[config.mk]
export PLATFORM = asap7
export DESIGN_NAME = ex_stage
export DESIGN_NICKNAME = d
export VERILOG_FILES = /design/src/rtl/pipe_defs_pkg.sv /design/src/rtl/ex_alu.sv /design/src/rtl/ex_stage.sv
export SDC_FILE = /design/constraint.sdc
export NUM_CORES = 1
export LEC_CHECK = 0
export CORE_MARGIN = 1
export CORE_UTILIZATION = 55
export CORNER = TC
export DETAILED_ROUTE_END_ITERATION = 8
export DONT_BUFFER_PORTS = 1
export GPL_ROUTABILITY_DRIVEN = 0
export PLACE_DENSITY_LB_ADDON = 0.2
export SLEW_MARGIN = 20
export SYNTH_ARGS = -nofsm -noshare
export SYNTH_HDL_FRONTEND = slang
export SYNTH_SLANG_ARGS = --single-unit
export TNS_END_PERCENT = 20
[constraint.sdc]
# times in ps, capacitances in fF
create_clock -name clk -period 550 [get_ports clk]
set_input_delay 55 -clock clk [delete_from_list [all_inputs] [get_ports clk]]
set_output_delay 55 -clock clk [all_outputs]
set_load 0.5 [all_outputs]
[src/rtl/pipe_defs_pkg.sv]
// rtl/pipe_defs_pkg.sv - opcode, funct and forwarding-select encodings shared by the EX stage
package pipe_defs_pkg;

  localparam logic [5:0] OP_RTYPE = 6'b000000;
  localparam logic [5:0] OP_LW    = 6'b100011;
  localparam logic [5:0] OP_SW    = 6'b101011;

  localparam logic [5:0] FN_ADD = 6'b100000;
  localparam logic [5:0] FN_SUB = 6'b100010;
  localparam logic [5:0] FN_AND = 6'b100100;
  localparam logic [5:0] FN_OR  = 6'b100101;
  localparam logic [5:0] FN_XOR = 6'b100110;
  localparam logic [5:0] FN_SLT = 6'b101010;

  typedef enum logic [2:0] {
    SEL_REG       = 3'b000,
    SEL_BASE_IMM  = 3'b001,
    SEL_EXMEM_ALU = 3'b010,
    SEL_MEMWB_ALU = 3'b011,
    SEL_MEMWB_LMD = 3'b100
  } sel_e;

  localparam logic [31:0] NOP_IR_DEFAULT = 32'h0000_0000;

endpackage

[src/rtl/ex_alu.sv]
// rtl/ex_alu.sv - combinational ALU; R-type ops by funct, plain add for address generation
// Overflow detection is built only when EX_OVERFLOW_EN is defined.
module ex_alu
  import pipe_defs_pkg::*;
#(
  parameter int W = 32
) (
  input  logic [W-1:0] a,
  input  logic [W-1:0] b,
  input  logic [5:0]   funct,
  input  logic         is_rtype,
  output logic [W-1:0] result,
  output logic         ovf
);

  always_comb begin
    result = '0;
    if (!is_rtype) begin
      result = a + b;
    end else begin
      case (funct)
        FN_ADD:  result = a + b;
        FN_SUB:  result = a - b;
        FN_AND:  result = a & b;
        FN_OR:   result = a | b;
        FN_XOR:  result = a ^ b;
        FN_SLT:  result = ($signed(a) < $signed(b)) ? W'(1) : '0;
        default: result = '0;
      endcase
    end
  end

`ifdef EX_OVERFLOW_EN
  // Sub overflows when operand signs differ and the result sign leaves a's sign.
  always_comb begin
    ovf = 1'b0;
    if (is_rtype && funct == FN_ADD)
      ovf = (a[W-1] == b[W-1]) && (result[W-1] != a[W-1]);
    else if (is_rtype && funct == FN_SUB)
      ovf = (a[W-1] != b[W-1]) && (result[W-1] != a[W-1]);
  end
`else
  assign ovf = 1'b0;
`endif

endmodule

[src/rtl/ex_stage.sv]
// rtl/ex_stage.sv - execute stage: operand forwarding muxes, ALU and EX/MEM latch
// Optional signed-overflow flag enabled by EX_OVERFLOW_EN.
module ex_stage
  import pipe_defs_pkg::*;
#(
  parameter int                DATA_W = 32,
  parameter logic [DATA_W-1:0] NOP_IR = NOP_IR_DEFAULT
) (
  input  logic              clk,
  input  logic              rst,
  input  logic              stall,
  input  logic [2:0]        A_select,
  input  logic [2:0]        B_select,
  input  logic [DATA_W-1:0] ID_EX_IR,
  input  logic [DATA_W-1:0] ID_EX_A,
  input  logic [DATA_W-1:0] ID_EX_B,
  input  logic [DATA_W-1:0] ID_EX_Imm,
  input  logic [DATA_W-1:0] EX_MEM_ALUo_fwd,
  input  logic [DATA_W-1:0] MEM_WB_ALUo,
  input  logic [DATA_W-1:0] MEM_WB_LMD,
  output logic [DATA_W-1:0] EX_MEM_IR,
  output logic [DATA_W-1:0] EX_MEM_ALUo,
  output logic [DATA_W-1:0] EX_MEM_B,
  output logic              EX_MEM_valid,
  output logic              EX_MEM_ovf
);

  logic [DATA_W-1:0] fwd_a, fwd_b, alu_b, alu_res;
  logic              alu_ovf, is_rtype, is_mem;
  logic [5:0]        opcode;

  logic [DATA_W-1:0] ir_d, ir_q, alu_d, alu_q, b_d, b_q;
  logic              valid_d, valid_q, ovf_d, ovf_q;

  assign opcode   = ID_EX_IR[DATA_W-1 -: 6];
  assign is_rtype = (opcode == OP_RTYPE);
  assign is_mem   = (opcode == OP_LW) || (opcode == OP_SW);

  always_comb begin
    fwd_a = ID_EX_A;
    case (A_select)
      SEL_EXMEM_ALU: fwd_a = EX_MEM_ALUo_fwd;
      SEL_MEMWB_ALU: fwd_a = MEM_WB_ALUo;
      SEL_MEMWB_LMD: fwd_a = MEM_WB_LMD;
      default:       fwd_a = ID_EX_A;
    endcase
  end

  always_comb begin
    fwd_b = ID_EX_B;
    case (B_select)
      SEL_EXMEM_ALU: fwd_b = EX_MEM_ALUo_fwd;
      SEL_MEMWB_ALU: fwd_b = MEM_WB_ALUo;
      SEL_MEMWB_LMD: fwd_b = MEM_WB_LMD;
      default:       fwd_b = ID_EX_B;
    endcase
  end

  // Loads/stores use the immediate on the ALU; forwarded B only reaches memory as store data.
  assign alu_b = is_rtype ? fwd_b : ID_EX_Imm;

  ex_alu #(.W(DATA_W)) u_alu (
    .a        (fwd_a),
    .b        (alu_b),
    .funct    (ID_EX_IR[5:0]),
    .is_rtype (is_rtype),
    .result   (alu_res),
    .ovf      (alu_ovf)
  );

  always_comb begin
    ir_d    = ID_EX_IR;
    valid_d = 1'b1;
    alu_d   = (is_rtype || is_mem) ? alu_res : '0;
    b_d     = (is_rtype || is_mem) ? fwd_b : ID_EX_B;
    ovf_d   = alu_ovf;
    if (stall) begin
      ir_d    = NOP_IR;
      valid_d = 1'b0;
      alu_d   = '0;
      b_d     = '0;
      ovf_d   = 1'b0;
    end
  end

  always_ff @(posedge clk or posedge rst) begin
    if (rst) begin
      ir_q    <= NOP_IR;
      alu_q   <= '0;
      b_q     <= '0;
      valid_q <= 1'b0;
      ovf_q   <= 1'b0;
    end else begin
      ir_q    <= ir_d;
      alu_q   <= alu_d;
      b_q     <= b_d;
      valid_q <= valid_d;
      ovf_q   <= ovf_d;
    end
  end

  assign EX_MEM_IR    = ir_q;
  assign EX_MEM_ALUo  = alu_q;
  assign EX_MEM_B     = b_q;
  assign EX_MEM_valid = valid_q;
  assign EX_MEM_ovf   = ovf_q;

endmodule

==> flow_summary.ini, run 1 <==
[global_routing]
use_m2 = 0.360
gr-total-overflow = 0
grt_start_max_net_pins = 67
grt_pass1_vias = 15132
grt.m3_usage = 0.306
grt_pass1_wl_um = 8620
m4_usage = 0.0831
grt_usage = 0.163
grt-busiest-layer = M2

[layout]
fillers = 1970
syn_to_final_growth_pct = 13.0
finalInstanceArea_um2 = 215
layout.nets = 2115
final_util = 0.632
drive_gt1_frac = 0.457
diodes = 0

[critical_path]
path_buf_inv = 4
cp_max_fo = 9
end_kind = flop
cp_data_required_time_ps = 608
cpMaxStageDelayCell = OR4x2
path_class = in2reg
path_cells = OR4x2, NOR2x2, BUFx3, BUFx3, AO21x2, INVx1, MAJx2, AO32x1, AO221x1, AO32x1, NOR2x1, MAJx2, MAJx2, FAx1, INVx1, AO32x1, AO21x1, AND2x2
cp_top_family = compound AO/OA/AOI/OAI gates
cp.arrival_ps = 557
start_kind = input pin
slowest_delay_ps = 56

[yosys]
synth_cell_types = 51
ys_ff_latch = 97
ys.flop_type = DFFASRHQNx1
yosys.area.top_type = DFFASRHQNx1
synth_top_area_share = 0.193
avgSynthCellArea_um2 = 0.118
yosysSeqAreaShare = 0.193
yosysWarnings = 1
netlist_top_cells_area = DFFASRHQNx1, AND2x2, AO21x1
syn_inst = 1609
synth-async-reset-ratio = 1.00
syn_area_um2 = 190

[clock_tree]
postCtsSetupBuffers = 0
cts-root-buf = BUFx4
cts.path.max_buffers = 2
htreeDepth = 3
cts_sinks = 97
clkTransAtPathRegs_ps = 32
cts_buffers = 9
cts_resized = 0
cts_tree = built

[run_status]
status = completed

[power]
p_leak_nw = 166
power_density_nw_per_um2 = 3490
combPwrFrac = 0.642
internal-power_w = 0.000431
finalPower_w = 0.000751
sw_frac_of_total = 0.425
irDropWorstVdd_mv = 1.26
p_seq_frac = 0.195
pwr-share-clk = 0.163
power_switching_w = 0.000319

[drt]
drtIter0Drc = 471
routedWlPerCell_um = 2.93
dr.pass1.iters = 4
via_count = 17406
drc = 0
wirelength_um = 5920
post_drt_via_cell_ratio = 8.62
final_antenna_net_count = 0

[die]
dieArea_um2 = 424
die_y_um = 20.6
start_util = 0.559
num_rows = 68
die_w_um = 20.6
boundaryPins = 331
coreArea_um2 = 340

[hold_path]
hold_class = in2async

[sta]
hold_viol_final = 0
setup-tns-final_ps = 0
worstMarginPinSlew_ps = 211
period_share = 0.906
fmax_ghz = 2.01
slew_headroom = 0.340
report.final.slew_viol_count = 0
rsz0062_at_grt = no
finalCriticalPeriod_ps = 498
setup_viol = 0

[placed_design]
io_buffers = 0
dpl-instance-area_um2 = 206
hpwl_um = 4720

[flow_run]
drv_cap = 0
## worst max path at each step
stage                     depth (start not counted)    startpoint        endpoint
after global placement                           18  ID_EX_IR[31]  EX_MEM_ALUo[0]
after floorplan                                  20   B_select[1]  EX_MEM_ALUo[0]
after detailed placement                         18  ID_EX_IR[31]  EX_MEM_ALUo[0]
after global routing                             18  ID_EX_IR[31]  EX_MEM_ALUo[0]
after CTS                                        18  ID_EX_IR[31]  EX_MEM_ALUo[0]
final                                            18  ID_EX_IR[31]  EX_MEM_ALUo[0]
## final cells by class
type	count	area, um^2	share of cell area
Multi-Input combinational cell	1234	137	0.636
Inverter	162	7.25	0.0337
Sequential cell	97	36.8	0.171
Tap cell	136	3.97	0.0185
Clock buffer	10	0.991	0.00461
Clock inverter	6	1.04	0.00482
Timing Repair Buffer	277	23.9	0.111
Tie cell	98	4.29	0.0199
## stage by stage
step,worst slack (ps),std cells,hold WS [ps]
floorplan,-13.4,1705,60.8
global placement,-10.8,1907,60.9
detailed placement,-16.6,1907,61.0
CTS,64.3,2020,4.22
global route,52.5,2020,2.37
finish,51.8,2020,6.90
## cell families after synthesis
kind of cell    after synthesis  share of synthesized area
xor+xnor                     78                     0.0661
flops                        97                      0.193
buf+inv                     276                     0.0875
fa+ha+maj                    60                     0.0425
compound gates              588                      0.369
other cells                   2                   0.000460
simple gates                508                      0.241
## layout by cell type, fill, tap and decap left out, types with 44 or more instances in the layout
| master | synthesis | final |
|---|---|---|
| TIEHIx1 | 1 | 97 |
| XNOR2x2 | 57 | 57 |
| OR3x1 | 44 | 44 |
| AND2x2 | 244 | 244 |
| INVx1 | 157 | 155 |
| AO21x1 | 203 | 203 |
| BUFx3 | 22 | 161 |
| AO22x1 | 49 | 49 |
| NAND2x1 | 58 | 58 |
| MAJx2 | 57 | 57 |
| BUFx2 | 79 | 98 |
| AO221x1 | 45 | 45 |
| OA21x2 | 77 | 77 |
| DFFASRHQNx1 | 97 | 97 |
## power groups by stage
stage	clock network, W	logic (W)	registers [W]
after floorplan	0	0.000385	0.000150
after global placement	0	0.000460	0.000150
after detailed placement	0	0.000464	0.000150
after CTS	0.000123	0.000476	0.000146
after global routing	0.000130	0.000498	0.000146
final	0.000122	0.000482	0.000146
## timing repair
item	CTS	global route
hold buffers	97	0
hold endpoints to repair	100	0
setup endpoints to repair	0	0
## state kept, by name, indices dropped and copies added (netlist names)
register and cells:
EX_MEM_ALUo 32, EX_MEM_B 32, EX_MEM_IR 32, EX_MEM_valid 1
## Yosys cell counts, types with 27 or more instances
| cell type | n |
|---|---|
| AO21x1 | 203 |
| AO32x1 | 32 |
| INVx1 | 157 |
| XNOR2x2 | 57 |
| AO221x1 | 45 |
| DFFASRHQNx1 | 97 |
| AO22x1 | 49 |
| OR3x1 | 44 |
| AND2x2 | 244 |
| AND3x1 | 39 |
| BUFx2 | 79 |
| AOI21x1 | 32 |
| OA21x2 | 77 |
| MAJx2 | 57 |
| OA211x2 | 27 |
| NOR2x1 | 36 |
| AND4x1 | 32 |
| OR2x2 | 27 |
| NAND2x1 | 58 |
## per-layer routing
layer | up-vias | wire length, um | share of wire
M7 | - | 1 | 0.00017
M6 | 2 | 1 | 0.00017
M5 | 6 | 322 | 0.054
M4 | 286 | 1070 | 0.18
M3 | 1736 | 2650 | 0.45
M2 | 9193 | 1870 | 0.32
M1 | 6183 | - | -
(Power assumes the default switching activity.)
==> run 2: changes to the inputs <==
Clock period 550 ps to 430 ps, I/O delays scaled along.
==> run 2 against run 1 <==
  * Highest routed layer is now M6
  * Worst setup slack worse by 95 ps
  * Via count up 7.2%
  * Non-clock buffer count up 255
  * Sequential power up 28%
  * Largest power group unchanged
  * Largest cell class unchanged
  * The flow now finishes with violations (negative setup slack)
  * Worst hold slack better by 7.0 ps
  * Clock-buffer cell count unchanged
  * Critical path depth down 1
  * Final cell count up 13%
  * Utilization up 7.0 points
==> flow_summary.ini, run 2 (synthesis results as in run 1) <==
[run_status]
status = finished, violations left
violations = negative setup slack

[sta]
fmax_ghz = 2.11
period_share = 1.10
setup_viol = 19
worstMarginPinSlew_ps = 201
rsz0062_at_grt = yes
finalCriticalPeriod_ps = 473
slew_headroom = 0.372
setup_ws_ps = -43.2
report.final.slew_viol_count = 0
setup-tns-final_ps = -259
hold_viol_final = 0

[layout]
final_cells = 2275
finalInstanceArea_um2 = 239
final_common_cell = BUFx3
diodes = 0
layout.nets = 2370
drive_gt1_frac = 0.526
final_util = 0.702
syn_to_final_growth_pct = 25.5
final_cell_mix = BUFx3, AND2x2, AO21x1

[critical_path]
cp_data_required_time_ps = 500
start_kind = input pin
slowest_delay_ps = 57
cp.arrival_ps = 543
end_kind = flop
path_class = in2reg
cp_max_fo = 6
cpMaxStageDelayCell = OR4x2
path_cells = OR4x2, NOR2x2, BUFx6f, BUFx12f, NOR2x1, AO21x2, XNOR2x2, AND3x1, AND2x2, AO221x1, AO32x1, NOR2x1, MAJx2, MAJx2, FAx1, AO21x1, AO32x1

[power]
irDropWorstVdd_mv = 2.19
p_leak_nw = 198
power_density_nw_per_um2 = 4480

[flow_run]
drv_cap = 0

[drt]
drc = 0
via_count = 18658
dr.pass1.iters = 4
routedWlPerCell_um = 2.80
wirelength_um = 6370
post_drt_via_cell_ratio = 8.20
final_antenna_net_count = 0
drtIter0Drc = 422

[clock_tree]
cts.path.max_buffers = 2
cts_buffers = 9
clkTransAtPathRegs_ps = 34
cts-root-buf = BUFx4
cts_sinks = 97
htreeDepth = 3
cts_tree = built

[placed_design]
hpwl_um = 5010
place_ws_ps = -118
dpl-instance-area_um2 = 221
io_buffers = 0
placed_cells = 2070

[global_routing]
grt_usage = 0.175
use_m2 = 0.374
grt_pass1_vias = 16647
m4_usage = 0.0771
grt-busiest-layer = M2
grt_pass1_wl_um = 9290
gr-total-overflow = 0
grt_start_max_net_pins = 67
grt.m3_usage = 0.349

[die]
die_w_um = 20.6
boundaryPins = 331
coreArea_um2 = 340
die_y_um = 20.6
num_rows = 68
dieArea_um2 = 424
start_util = 0.559

[hold_path]
hold_class = in2reg
hold-path-cell-count = 3
## run 2: per-stage QoR
step / hold slack [ps] / total power, W
global route: 6.46 / 0.00110
floorplan: 48.8 / 0.000685
detailed placement: 49.0 / 0.000859
CTS: 0.442 / 0.00105
global placement: 48.9 / 0.000852
finish: 13.9 / 0.00107
## run 2: what timing repair did
| item | CTS | global route |
|---|---|---|
| endpoints found under the hold margin | 113 | 2 |
| setup buffers | 13 | 9 |
| gates resized for setup | 19 | 11 |
| hold buffers | 164 | 2 |
| gates cloned | 1 | 0 |
| setup endpoints to repair | 19 | 21 |
| pin swaps | 18 | 25 |
## run 2: final timing paths
path | startpoint | end | slack, ps
setup / recovery | ID_EX_IR[27] | EX_MEM_ALUo[31] | -43
hold / removal | stall | EX_MEM_ALUo[21] | 14
max in group asynchronous | rst | EX_MEM_IR[30] | 312
min in group asynchronous | rst | EX_MEM_B[18] | 17
## run 2: area by class of cell
class | instances | area, um^2
Multi-Input combinational cell | 1234 | 137
Clock inverter | 6 | 1.52
Clock buffer | 10 | 1.09
Tap cell | 136 | 3.97
Fill cell | 1872 | 101
Tie cell | 98 | 4.29
Sequential cell | 97 | 36.8
Timing Repair Buffer | 532 | 46.6
Inverter | 162 | 7.30
## run 2: critical path, delay by kind of cell
kind                     cells  cell delay (ps)
AO/OA/AOI/OAI                5              153
AND/OR/NAND/NOR              6              157
buffers and inverters        2               49
XOR/XNOR                     1               31
adder cells (fa/ha/maj)      3              101
## run 2: per-layer routing
metal | routed length, um | share of wire
M4 | 1140 | 0.18
M6 | 7 | 0.0011
M2 | 1930 | 0.30
M5 | 317 | 0.050
M3 | 2970 | 0.47
M7 | 0 | 0
## run 2: where the power goes
part           total (W)  switching (W)  internal [W]  leakage (nW)
clock           0.000169       0.000112     0.0000563          2.17
combinational   0.000714       0.000322      0.000392           181
sequential      0.000187     0.00000372      0.000183          15.0
total            0.00107       0.000438      0.000631           198
==> run 3: changes to the inputs <==
Settings changed: CTS_BUF_LIST from default to BUFx16f_ASAP7_75t_R, SLEW_MARGIN 20 to default.
==> run 3 against run 2 <==
  * First-iteration DRC count is 17% higher
  * Maximum frequency is 5.1% lower
  * Utilization is 2.1 points lower
  * The flow still finishes with violations (negative setup slack)
  * Sequential share of layout area is 0.48 points higher
  * Combinational power is 2.9% lower
==> flow_summary.ini, run 3 (synthesis results as in run 1) <==
[drt]
drc = 0
wirelength_um = 6130
dr.pass1.iters = 4
final_antenna_net_count = 0
post_drt_via_cell_ratio = 8.35
via_count = 17938
routedWlPerCell_um = 2.86
drtIter0Drc = 493

[layout]
multiInputGateArea_um2 = 137
final_common_cell = BUFx3
final_cell_mix = BUFx3, AND2x2, AO21x1
diodes = 0
finalInstanceArea_um2 = 232
layout.nets = 2242
final_util = 0.681
syn_to_final_growth_pct = 21.7
drive_gt1_frac = 0.498
final-seq-area_um2 = 36.8
fillers = 1900

[sta]
rsz0062_at_grt = yes
finalCriticalPeriod_ps = 498
setup_viol = 25
worstMarginPinSlew_ps = 196
hold_viol_final = 0
fmax_ghz = 2.01
report.final.slew_viol_count = 0
period_share = 1.16
slew_headroom = 0.388
setup-tns-final_ps = -718
setup_ws_ps = -68.5

[die]
die_y_um = 20.6
start_util = 0.559
num_rows = 68
boundaryPins = 331
dieArea_um2 = 424
coreArea_um2 = 340
die_w_um = 20.6

[power]
p_seq_frac = 0.162
combPwrFrac = 0.595
finalPower_w = 0.00116
irDropWorstVdd_mv = 3.22
pwr-share-clk = 0.243
sw_frac_of_total = 0.384
internal-power_w = 0.000717
p_leak_nw = 193
power_density_nw_per_um2 = 5030
power_switching_w = 0.000448

[hold_path]
hold_class = in2reg

[clock_tree]
cts_tree = built
cts_buffers = 9
cts-root-buf = BUFx16f
clkTransAtPathRegs_ps = 16
htreeDepth = 3
cts.path.max_buffers = 2
cts_sinks = 97

[critical_path]
path_buf_inv = 2
cp_top_family = compound AO/OA/AOI/OAI gates
start_kind = input pin
cp_data_required_time_ps = 475
slowest_delay_ps = 55
cp.arrival_ps = 544
path_cells = OR4x2, NOR2x2, BUFx6f, BUFx12f, NOR2x2, AO21x2, XNOR2x2, AND3x1, AND2x2, AO221x1, AO32x1, NOR2x1, MAJx2, MAJx2, FAx1, AO21x1, AO32x1
cpMaxStageDelayCell = OR4x2
cp_max_fo = 6
end_kind = flop
path_class = in2reg

[global_routing]
grt_start_max_net_pins = 67
grt_pass1_vias = 15903
gr-total-overflow = 0
grt_usage = 0.169
grt_pass1_wl_um = 8950

[placed_design]
io_buffers = 0
hpwl_um = 5010
dpl-instance-area_um2 = 221
place_ws_ps = -118

[flow_run]
drv_cap = 0

[run_status]
violations = negative setup slack
status = finished, violations left
run 3: layer usage:
layer	track usage	routed length, um	part of all wire	vias to the layer above
M3	0.331	2830	0.46	1852
M1	-	-	-	6436
M7	0	0	0	-
M2	0.364	1880	0.31	9370
M6	0.00132	5	0.00082	0
M5	0.0492	294	0.048	2
M4	0.0807	1130	0.18	278
run 3: stage by stage:
stage / std cells / hold WS [ps]
5_1_grt: 2147 / 3.38
3_5_place_dp: 2070 / 49.0
3_3_place_gp: 2070 / 48.9
4_1_cts: 2139 / 1.04
6_report: 2147 / 6.38
2_1_floorplan: 1705 / 48.8
run 3: power by group through the flow:
stage / Sequential (W) / Clock, W / Combinational (W)
6_report: 0.000189 / 0.000283 / 0.000693
2_1_floorplan: 0.000192 / 0 / 0.000493
5_1_grt: 0.000189 / 0.000293 / 0.000714
3_3_place_gp: 0.000192 / 0 / 0.000660
4_1_cts: 0.000189 / 0.000283 / 0.000681
3_5_place_dp: 0.000192 / 0 / 0.000666
run 3: cell type report:
cell class              count  area share
clock buffers               9      0.0125
clock inverters             7     0.00680
inverters                 162      0.0315
multi-input cells        1234       0.593
flip-flops and latches     97       0.159
well taps                 136      0.0171
tie cells                  98      0.0185
repair buffers            404       0.161
run 3: worst paths after layout:
path                         startpoint               to  slack, ps  cells past startpoint
worst max-delay path       ID_EX_IR[27]  EX_MEM_ALUo[31]        -68                     17
worst min-delay path       ID_EX_IR[23]    EX_MEM_IR[23]          6                      2
max in group asynchronous           rst  EX_MEM_ALUo[14]        283                      3
min in group asynchronous           rst    EX_MEM_IR[25]         15                      2
run 3: repair_timing:
| item | CTS | global route |
|---|---|---|
| pin swaps | 25 | 24 |
| gates resized for setup | 26 | 8 |
| hold endpoints to repair | 32 | 4 |
| cloned | 1 | 0 |
| setup endpoints to repair | 23 | 26 |
| setup buffers | 20 | 7 |
| hold buffers | 32 | 1 |
